**src/rtl/phase_seq_pkg.sv**
```systemverilog
// Shared types and helpers for the phase reset sequencer: FSM states,
// phase-selection result and the enabled-phase search function.
package phase_seq_pkg;

    typedef enum logic [1:0] {STARTUP, RUN, HOLD, HALTED} state_t;

    localparam int MAX_PHASES = 32;
    localparam int SEL_W      = 5;

    typedef struct packed {
        logic             valid;
        logic             wrapped;
        logic [SEL_W-1:0] idx;
    } sel_t;

    function automatic int phase_idx_w(input int n);
        return (n > 1) ? $clog2(n) : 1;
    endfunction

    // wrap_flag=1: first enabled phase strictly above cur, else wrap to the lowest.
    // wrap_flag=0: lowest enabled phase (initial selection).
    function automatic sel_t next_enabled(input logic [MAX_PHASES-1:0] mask,
                                          input int cur, input logic wrap_flag);
        sel_t res;
        res = '0;
        for (int i = 0; i < MAX_PHASES; i++) begin
            if (!res.valid && mask[i] && (!wrap_flag || i > cur)) begin
                res.valid = 1'b1;
                res.idx   = SEL_W'(i);
            end
        end
        if (wrap_flag && !res.valid) begin
            for (int i = 0; i < MAX_PHASES; i++) begin
                if (!res.valid && mask[i]) begin
                    res.valid   = 1'b1;
                    res.wrapped = 1'b1;
                    res.idx     = SEL_W'(i);
                end
            end
        end
        return res;
    endfunction

endpackage

```
**src/rtl/phase_reset_sequencer_timer.sv**
```systemverilog
// Loadable down-counter shared by the STARTUP and HOLD intervals.
module seq_cycle_timer #(
    parameter int W    = 2,
    parameter int INIT = 1
) (
    input  logic         clk,
    input  logic         reset,
    input  logic         load,
    input  logic [W-1:0] load_val,
    input  logic         dec,
    output logic         zero
);

    logic [W-1:0] count;

    always_ff @(posedge clk) begin
        if (reset) begin
            count <= W'(INIT);
        end else if (load) begin
            count <= load_val;
        end else if (dec && count != '0) begin
            count <= count - W'(1);
        end
    end

    // High on the edge whose decrement brings the count to zero.
    assign zero = dec && (count == W'(1));

endmodule

```
**src/rtl/phase_reset_sequencer.sv**
```systemverilog
// Releases one compute unit at a time from reset, re-asserting all resets for a
// hold interval between phases, until halt, the iteration limit or a config error.
module phase_reset_sequencer
    import phase_seq_pkg::*;
#(
    parameter int NUM_PHASES     = 2,
    parameter int STARTUP_CYCLES = 2,
    parameter int HOLD_CYCLES    = 4,
    parameter int MAX_ITER       = 0,
    parameter int ITER_W         = 16
) (
    input  logic                                 clk,
    input  logic                                 reset,
    input  logic [NUM_PHASES-1:0]                phase_mask,
    input  logic [NUM_PHASES-1:0]                phase_done,
    input  logic                                 halt,
    output logic [NUM_PHASES-1:0]                unit_reset,
    output logic [phase_idx_w(NUM_PHASES)-1:0]   cur_phase,
    output logic [ITER_W-1:0]                    iter_count,
    output logic                                 running,
    output logic                                 done,
    output logic                                 err
);

    localparam int PW   = phase_idx_w(NUM_PHASES);
    localparam int TMAX = (STARTUP_CYCLES > HOLD_CYCLES) ? STARTUP_CYCLES : HOLD_CYCLES;
    localparam int TW   = $clog2(TMAX + 1);

    state_t                state, state_next;
    logic [NUM_PHASES-1:0] unit_reset_next;
    logic [PW-1:0]         cur_phase_next;
    logic [ITER_W-1:0]     iter_next, iter_inc;
    logic                  running_next, done_next, err_next;
    logic                  tmr_load, tmr_dec, tmr_zero;
    sel_t                  sel;

    seq_cycle_timer #(
        .W    (TW),
        .INIT (STARTUP_CYCLES)
    ) u_timer (
        .clk      (clk),
        .reset    (reset),
        .load     (tmr_load),
        .load_val (TW'(HOLD_CYCLES)),
        .dec      (tmr_dec),
        .zero     (tmr_zero)
    );

    always_ff @(posedge clk) begin
        if (reset) begin
            state      <= STARTUP;
            unit_reset <= '1;
            cur_phase  <= '0;
            iter_count <= '0;
            running    <= 1'b0;
            done       <= 1'b0;
            err        <= 1'b0;
        end else begin
            state      <= state_next;
            unit_reset <= unit_reset_next;
            cur_phase  <= cur_phase_next;
            iter_count <= iter_next;
            running    <= running_next;
            done       <= done_next;
            err        <= err_next;
        end
    end

    always_comb begin
        state_next      = state;
        unit_reset_next = unit_reset;
        cur_phase_next  = cur_phase;
        iter_next       = iter_count;
        running_next    = running;
        done_next       = done;
        err_next        = err;
        tmr_load        = 1'b0;
        tmr_dec         = 1'b0;
        iter_inc        = (iter_count == '1) ? iter_count : iter_count + ITER_W'(1);
        sel             = next_enabled(MAX_PHASES'(phase_mask), int'(cur_phase), state == HOLD);

        unique case (state)
            STARTUP, HOLD: begin
                tmr_dec = 1'b1;
                if (halt) begin
                    state_next      = HALTED;
                    unit_reset_next = '1;
                    running_next    = 1'b0;
                    done_next       = 1'b1;
                end else if (tmr_zero) begin
                    if (!sel.valid) begin
                        state_next      = HALTED;
                        unit_reset_next = '1;
                        running_next    = 1'b0;
                        done_next       = 1'b1;
                        err_next        = 1'b1;
                    end else if (sel.wrapped && MAX_ITER != 0 && iter_inc == ITER_W'(MAX_ITER)) begin
                        // Final pass complete: stop instead of releasing again.
                        iter_next       = iter_inc;
                        state_next      = HALTED;
                        unit_reset_next = '1;
                        running_next    = 1'b0;
                        done_next       = 1'b1;
                    end else begin
                        if (sel.wrapped) begin
                            iter_next = iter_inc;
                        end
                        state_next      = RUN;
                        unit_reset_next = ~(NUM_PHASES'(1) << sel.idx);
                        cur_phase_next  = PW'(sel.idx);
                        running_next    = 1'b1;
                    end
                end
            end
            RUN: begin
                if (halt) begin
                    state_next      = HALTED;
                    unit_reset_next = '1;
                    running_next    = 1'b0;
                    done_next       = 1'b1;
                end else if (phase_done[cur_phase]) begin
                    state_next      = HOLD;
                    unit_reset_next = '1;
                    running_next    = 1'b0;
                    tmr_load        = 1'b1;
                end
            end
            HALTED: begin
                unit_reset_next = '1;
                running_next    = 1'b0;
                done_next       = 1'b1;
            end
            default: begin
                state_next = HALTED;
            end
        endcase
    end

endmodule

```
**config.mk**
```make
export PLATFORM = ihp-sg13g2
export DESIGN_NAME = phase_reset_sequencer
export DESIGN_NICKNAME = d
export VERILOG_FILES = /design/src/rtl/phase_seq_pkg.sv /design/src/rtl/phase_reset_sequencer_timer.sv /design/src/rtl/phase_reset_sequencer.sv
export SDC_FILE = /design/constraint.sdc
export NUM_CORES = 1
export LEC_CHECK = 0
export BUFFER_PORTS_ARGS = -buffer_cell sg13g2_buf_4
export CORE_MARGIN = 22
export CORE_UTILIZATION = 31
export CTS_CLUSTER_SIZE = 6
export DETAILED_ROUTE_END_ITERATION = 10
export PLACE_DENSITY = 0.49
export SLEW_MARGIN = 20
export SYNTH_ARGS = -nofsm -noshare
export SYNTH_HDL_FRONTEND = slang
export SYNTH_HIERARCHICAL = 1
export SYNTH_SLANG_ARGS = --single-unit
```
**constraint.sdc**
```tcl
create_clock -name clk -period 3.4 [get_ports clk]
set_input_delay 0.17 -clock clk [delete_from_list [all_inputs] [get_ports clk]]
set_output_delay 0.17 -clock clk [all_outputs]
set_load 0.05 [all_outputs]
```
==> metrics, run 1 <==
status complete, no violations; routability cong. 0.497; peak supply drop 0.00148 V; Slew Limit Fails 0; DP Cell Count 213; number of cell rows 24; Startpoint Class flip-flop; DP Worst Slack approximately 1.7 ns; vias in the first global route 1267; Layout Utilization 39.2%; Seq pwr share 73.3%; core area 8400 µm²; initial antenna violation count 0; first-pass GRT wire length 7800 µm; WP data arrival around 1.8 ns; Logic pwr share under 10%; Design Area, Final roughly 3300 µm²; Avg Inst Size Synth 16.6 µm²; switch share between 15 and 20%; WP data required 3.47 ns; synthesized area 2680 µm²; Setup crit end kind flip-flop; CTS max path bufs 2; RSZ-0062 raised after global routing no; synthesis-to-finish area growth 22.8%; Port Buf Inserts 28; I/O pins 29; Vias/cell ~5.5; area share of the largest cell type after synthesis 49.4%; H-tree levels 2; family with the most delay on the worst path simple AND/OR/NAND/NOR gates; PD cells 180 nW/µm²; setup tns final 0 ns; Slew headroom roughly 84%; switching power 92.0 µW; Worst-path clk slew 0.05 ns; top_reg_cell synth dfrbpq_1; Sink Count 27; grt total ovfl 0; DRT Wirelength roughly 4800 µm; final std cells w/o fill 219; Die Wd 137 µm; number of hold violations in the final report 0; Setup Buffers After CTS 0; Lkg Pwr roughly 0.33 µW; DR iter-0 viols 56; GRT Util Overall 3.68%; cell taking the most area after synthesis dfrbpq_1; wire per inst 21.9 µm; via count 1204; Worst-Margin Slew 0.395 ns; Area contributors post-synth dfrbpq_1 49%, a21oi_1 5.1%, nor2_1 4.1%, o21ai_1 3.7%, and4_1 3.2%; Final nets roughly 230; max-fanout violation count 0; CP peak stage delay 0.38 ns; n_diodes 0; CP max FO 8; post-route ant nets 0; register area share after synthesis between 40% and 50%; worst clock skew 0.00412 ns; proportion of layout cells with a drive suffix above 1 18.3%; setup ws final ~1.7 ns; yosys warns 4; Initial Util 31.9%; WP buf/inv 1; height of the chip 137 µm; crit path cell chain inv_1 > nand2b_2 > nor3_1 > nand2b_1 > nor2_2 > nand4_1 > or3_1 > a21oi_1; CTS root buffer buf_4; CTS tree built; DRC errors left 0; fmax 577 MHz; cells after synthesis 161; HP Class input pin to flip-flop; Yosys cell types 35; crit path time final 1.73 ns; max-cap viol count 0; internal power 501 µW; full die area 18800 µm²; post-synthesis register bit count 27; tap cells 0; DP HPWL 3910 µm; setup violators final 0; CP max-delay cell nand4_1; WS Path Type flip-flop to flip-flop; final worst-path cycle share 51.0%; cell area after placement 3210 µm²; CTS Hold Bufs 0; CTS Buf Count 5; PostCTS Resize Cnt 0; Worst-Skew Late Latency 0.20 ns; TritonRoute pass-1 iters 3; clock share of power 20.6%; largest net degree at the start of global routing 9
metal layers:
layer	vias up	global-route usage, %	wire length [µm]
Metal3	0	5.76	2050
Metal2	535	9.40	2740
Metal1	669	-	-
Metal5	-	0	0
Metal4	0	0	0
cell usage in the layout, fill, tap and decap left out, types with 4 or more instances in the layout:
cell type / count
tiehi: 28
buf_1: 4
nand4_1: 8
nand2b_1: 8
nor2_1: 15
dfrbpq_1: 27
xor2_1: 6
nor2b_1: 4
and4_1: 6
nand2_1: 8
inv_1: 10
nand3_1: 5
buf_4: 33
a21oi_1: 15
o21ai_1: 11
nor3_1: 4
or3_1: 6
worst paths after layout:
| kind | startpoint | endpoint | slack [ns] | cells past startpoint |
|---|---|---|---|---|
| worst max-delay path | state[0]$_SDFFE_PP0P_ | iter_count[10]$_SDFFE_PP0P_ | 1.67 | 8 |
| worst min-delay path | reset | iter_count[15]$_SDFFE_PP0P_ | 0.12 | 2 |
| worst max register to register | state[0]$_SDFFE_PP0P_ | iter_count[10]$_SDFFE_PP0P_ | 1.67 | 8 |
| worst min register to register | err$_SDFFE_PP0P_ | err$_SDFFE_PP0P_ | 0.31 | 2 |
synthesized netlist by cell type, drive strengths merged (6+ instances only):
| library cell | instances |
|---|---|
| a21oi | 15 |
| and4 | 7 |
| buf | 7 |
| dfrbpq | 27 |
| inv | 9 |
| nand2 | 8 |
| nand2b | 9 |
| nand4 | 8 |
| nor2 | 16 |
| o21ai | 11 |
| or3 | 6 |
| xor2 | 6 |
registers in the layout (all words and copies together) (netlist names):
register,cells
running,1
cur_phase,1
done,1
state,2
u_timer/count,3
err,1
unit_reset,2
iter_count,16
logic make-up (layout without fill, tap and decap cells):
| group | after synthesis | in the layout | synth area share [%] |
|---|---|---|---|
| buffers and inverters | 16 | 47 | 5.48 |
| and+or+nand+nor | 76 | 76 | 28.4 |
| AOI/OAI and AO/OA | 30 | 30 | 10.8 |
| other | 3 | 30 | 0.812 |
| muxes | 2 | 2 | 1.35 |
| DFF | 27 | 27 | 49.4 |
| xor gates and xnor gates | 7 | 7 | 3.79 |
metrics by stage:
stage,hold slack (ns),power (µW)
2_1_floorplan,0.223,466
3_5_place_dp,0.297,477
5_1_grt,0.113,614
6_report,0.121,594
3_3_place_gp,0.301,477
4_1_cts,0.112,600
power by group through the flow:
stage	registers [µW]	clock network [µW]	logic, µW
after floorplan	442	0	24.1
after global placement	441	0	35.7
after detailed placement	441	0	36.0
after CTS	435	129	36.1
after global routing	435	138	41.1
final	435	122	36.2
final cells by class:
cell class | count | area [µm²]
clock inverters | 1 | 5.44
inverters | 9 | 49.0
tie cells | 30 | 218
clock buffers | 5 | 72.6
repair buffers | 32 | 435
multi-input cells | 115 | 1190
flip-flops and latches | 27 | 1320
fillers | 545 | 5110
(Power assumes the default switching activity.)
==> run 2: changes to the inputs <==
PLACE_DENSITY = 0.5   (was 0.49)
clock period = 1.55 ns   (was 3.4 ns; I/O delays follow)
==> run 2 against run 1 <==
Clock power rose by 120%; clock-buffer cell count did not move; clock skew barely moved; global-route usage barely moved; final area rose by 1.3%; sequential share of layout area fell by 0.52 points; first-iteration DRC count fell by 1.8%; total power rose by 120%; wire length rose by 2.5%; sequential cell count did not move; worst hold slack got worse by 0.098 ns.
==> metrics, run 2 (synthesized netlist as in run 1, its figures left out) <==
Sink Count 27 (unchanged); max-cap viol count 0 (unchanged); cell area after placement 3250 µm² (+1.1%); status complete, no violations; number of cell rows 24 (unchanged); via count 1224 (+1.7%); Design Area, Final 3330 µm² (+1.3%); Worst-Skew Late Latency 0.20 ns (about the same); I/O pins 29 (unchanged); full die area 18800 µm² (unchanged); PostCTS Resize Cnt 0 (unchanged); number of hold violations in the final report 0 (unchanged); final std cells w/o fill 224 (+2.3%); DR iter-0 viols 55 (-1.8%); max-fanout violation count 0 (unchanged); Reg with most FFs iter_count; WP data arrival 1.43 ns (-0.37 ns); Setup Buffers After CTS 0 (unchanged); DRC errors left 0 (unchanged); CTS Buf Count 5 (unchanged); most common cell after layout, fill and taps aside buf_4; Final nets 232 (+2.2%); synthesis-to-finish area growth 24.4%; setup ws final 0.190 ns (-1.48 ns); Worst-Margin Slew 0.268 ns (-0.128 ns); Regs by FF count iter_count: 16 flops, u_timer/count: 3 flops; Slew headroom 89.3% (+5.1 points); HP Class input pin to flip-flop; DP HPWL 3950 µm (+1.2%); height of the chip 137 µm (unchanged); grt total ovfl 0 (unchanged); routability cong. 0.496 (-0.22%); core area 8400 µm² (unchanged); worst clock skew 0.00398 ns (-0.000149 ns); initial antenna violation count 0 (unchanged); post-route ant nets 0 (unchanged); final worst-path cycle share 87.8% (+37 points); n_diodes 0 (unchanged); CTS Hold Bufs 0 (unchanged); proportion of layout cells with a drive suffix above 1 18.3% (+0.039 points); max FFs per register 16 (unchanged); CTS tree built; Layout Utilization 39.7% (+0.52 points); setup violators final 0 (unchanged); first-pass GRT wire length 7840 µm (+0.46%); fillcell total 527 (-3.3%); WS Path Type flip-flop to flip-flop; DP Cell Count 218 (+2.3%); Slew Limit Fails 0 (unchanged); leading cell types in the layout, fill and taps excluded 33 x buf_4, 28 x tiehi, 27 x dfrbpq_1; largest net degree at the start of global routing 9 (unchanged); GRT Util Overall 3.71% (+0.032 points); WP data required 1.62 ns (-1.85 ns); Die Wd 137 µm (unchanged); DRT Wirelength 4910 µm (+2.5%); Initial Util 31.9% (unchanged); CTS root buffer buf_4; CP max FO 8 (unchanged); TritonRoute pass-1 iters 4 (+1); Lkg Pwr 0.331 µW (about the same); PD cells 392 nW/µm² (+120%); CTS max path bufs 2 (unchanged); peak supply drop 0.00461 V (+210%); Vias/cell 5.46 (-0.61%); Port Buf Inserts 28 (unchanged); DP Worst Slack 0.151 ns (-1.55 ns); Worst-path clk slew 0.05 ns (about the same); fmax 735 MHz (+27%); RSZ-0062 raised after global routing no; Startpoint Class flip-flop; wire per inst 21.9 µm (+0.26%); Setup crit end kind flip-flop; crit path time final 1.36 ns (-0.372 ns); tap cells 0 (unchanged); setup tns final 0 ns (unchanged); vias in the first global route 1303 (+2.8%); H-tree levels 2 (unchanged)
==> run 2: changes by cell type in the layout (fill, tap and decap cells not counted), sizes merged <==
cell  previous run  this run
buf             37        42
==> run 2: worst max-delay path, stage by stage (launching register included) <==
cell	delay, ns
dfrbpq_1	0.18
inv_1	0.07
nand2b_2	0.09
nor3_2	0.11
nand2b_1	0.11
nor2_2	0.14
nand4_1	0.13
buf_1	0.16
or3_1	0.16
a21oi_1	0.08
==> run 2: stage by stage <==
stage	power, µW	hold WS [ns]
floorplan	1020	0.130
global placement	1050	0.236
detailed placement	1050	0.234
CTS	1320	0.0182
global route	1350	0.00766
finish	1310	0.0236
==> run 2: worst paths after layout <==
kind	endpoint	slack [ns]	cells after the start	start
max	iter_count[11]$_SDFFE_PP0P_	0.19	9	state[0]$_SDFFE_PP0P_
min	done$_SDFFE_PP0P_	0.02	2	reset
max reg2reg	iter_count[11]$_SDFFE_PP0P_	0.19	9	state[0]$_SDFFE_PP0P_
min reg2reg	err$_SDFFE_PP0P_	0.30	2	err$_SDFFE_PP0P_
==> run 2: metal layers <==
layer	up-vias	track usage (%)	share of wire [%]	routed length (µm)
Metal3	4	5.59	42	2070
Metal1	678	-	-	-
Metal4	0	0	0.20	10
Metal2	542	9.77	58	2830
Metal5	-	0	0	0
==> run 2: report_power, final <==
| group | switching (µW) | internal, µW | total, µW |
|---|---|---|---|
| logic | 49.1 | 34.9 | 84.0 |
| clock network | 147 | 121 | 269 |
| registers | 8.19 | 945 | 953 |
| total | 204 | 1100 | 1310 |
==> run 2: area by class of cell <==
type	instances	area [µm²]	area share, %
Timing Repair Buffer	37	472	14.1
Multi-Input combinational cell	115	1200	35.9
Sequential cell	27	1320	39.7
Clock inverter	1	5.44	0.163
Inverter	9	49.0	1.47
Tie cell	30	218	6.53
Clock buffer	5	72.6	2.18
==> run 3: changes to the inputs <==
SETUP_SLACK_MARGIN = 0.3   (was not set)
==> run 3 against run 2 <==
Sequential cell count unchanged; critical path depth decreased by 2; final area increased by 3.7%; total power increased by 2.3%; critical path type unchanged; largest power group unchanged.
==> metrics, run 3 (synthesized netlist as in run 1, its figures left out) <==
wire per inst 21.8 µm (-0.76%); CTS tree built; Sink Count 27 (unchanged); Slew Limit Fails 0 (unchanged); WHS 0.0346 ns (+0.0110 ns); DP Cell Count 216 (-0.92%); RSZ-0062 raised after global routing yes; most common cell after layout, fill and taps aside buf_4; multi-input logic area 1200 µm² (+0.61%); GRT Util Overall 3.81% (+0.095 points); first-pass GRT wire length 8040 µm (+2.5%); Startpoint Class flip-flop; max FFs per register 16 (unchanged); Worst-Margin Slew 0.289 ns (+0.0211 ns); Layout Utilization 41.1% (+1.5 points); DR WL Metal4 173 µm (+1600%); WP data required 1.63 ns (about the same); post-route ant nets 0 (unchanged); I/O pins 29 (unchanged); CTS Buf Count 5 (unchanged); storage element area 1330 µm² (+0.41%); WS Path Type flip-flop to flip-flop; Worst R2R Setup Slack 0.27 ns (+0.08 ns); height of the chip 137 µm (unchanged); max-fanout violation count 0 (unchanged); status complete, no violations; Setup crit end kind flip-flop; crit path time final 1.28 ns (-0.0822 ns); Regs by FF count iter_count: 16 flops, u_timer/count: 3 flops; Vias/cell 5.57 (+1.9%); Worst-Skew Late Latency 0.20 ns (about the same); DR iter-0 viols 74 (+35%); leading cell types in the layout, fill and taps excluded 34 x buf_4, 28 x tiehi, 24 x dfrbpq_1; via count 1308 (+6.9%); fillcell total 538 (+2.1%); final std cells w/o fill 235 (+4.9%); WL Metal2 2670 µm (-5.5%); largest net degree at the start of global routing 9 (unchanged); DRT Wirelength 5110 µm (+4.1%); CTS root buffer buf_4; Die Wd 137 µm (unchanged); number of hold violations in the final report 0 (unchanged); DP HPWL 3970 µm (+0.36%); H-tree levels 2 (unchanged); DR WL Metal3 2270 µm (+9.4%); final worst-path cycle share 82.5% (-5.3 points); PD cells 386 nW/µm² (-1.3%); proportion of layout cells with a drive suffix above 1 22.6% (+4.2 points); number of cell rows 24 (unchanged); TritonRoute pass-1 iters 6 (+2); HP Class input pin to flip-flop; max-cap viol count 0 (unchanged); Reg with most FFs iter_count; Initial Util 31.9% (unchanged); Worst-path clk slew 0.06 ns (about the same); CTS max path bufs 2 (unchanged); routability cong. 0.509 (+2.7%); core area 8400 µm² (unchanged); peak supply drop 0.00481 V (+4.4%); WP data arrival 1.36 ns (-0.07 ns); n_diodes 0 (unchanged); synthesis-to-finish area growth 29.0%; Lkg Pwr 0.324 µW (-2.3%); setup tns final 0 ns (unchanged); highest routed layer Metal4; CTS Hold Bufs 0 (unchanged); vias in the first global route 1284 (-1.5%); full die area 18800 µm² (unchanged); initial antenna violation count 0 (unchanged); tap cells 0 (unchanged); Port Buf Inserts 28 (unchanged); CP max FO 4 (-4); Slew headroom 88.5% (-0.84 points); grt total ovfl 0 (unchanged); setup violators final 0 (unchanged); DRC errors left 0 (unchanged); fmax 782 MHz (+6.4%); Final nets 241 (+3.9%); worst clock skew 0.0101 ns (+0.00612 ns)
run 3: stage by stage:
stage	power, µW	worst slack (ns)	area, µm²
final	1340	0.272	3460
after global routing	1390	0.194	3460
after CTS	1350	0.301	3430
after detailed placement	1050	0.150	3240
after global placement	1050	0.211	3240
after floorplan	1020	0.301	2880
run 3: path summary, 6_finish.rpt:
path	startpoint	to	cells after the start
worst max-delay path	u_timer/count[1]$_SDFFE_PP1P_	unit_reset[0]$_SDFFE_PP1P_	7
worst min-delay path	reset	u_timer/count[2]$_SDFFE_PP0P_	2
worst max register to register	u_timer/count[1]$_SDFFE_PP1P_	unit_reset[0]$_SDFFE_PP1P_	7
worst min register to register	err$_SDFFE_PP0P_	err$_SDFFE_PP0P_	2
run 3: worst max-delay path, stage by stage (launching register included):
cell and delay (ns):
dfrbpq_2 0.19, nand2b_2 0.11, nor3_2 0.10, nand2b_1 0.13
buf_4 0.12, nor3_1 0.25, a22oi_1 0.13, or2_1 0.12
run 3: final cells by class:
class | count | share of cell area, %
clock buffers | 7 | 2.52
multi-input cells | 115 | 34.8
clock inverters | 1 | 0.157
repair buffers | 46 | 16.4
flip-flops and latches | 27 | 38.4
tie cells | 30 | 6.30
inverters | 9 | 1.47
run 3: layer usage:
layer | GRT usage [%] | vias to the layer above
Metal1 | - | 697
Metal2 | 9.55 | 586
Metal3 | 6.05 | 25
Metal4 | 0.0491 | 0
Metal5 | 0 | -
run 3: power by group:
group	switching (µW)	internal [µW]
Clock	153	136
Sequential	7.37	946
Combinational	53.2	40.6
Total	213	1120
run 3: timing repair:
item / in CTS / in global routing
resized for setup: 7 / 4
endpoints found under the setup margin: 16 / 21
setup buffers: 8 / 3
pin swaps: 6 / 13
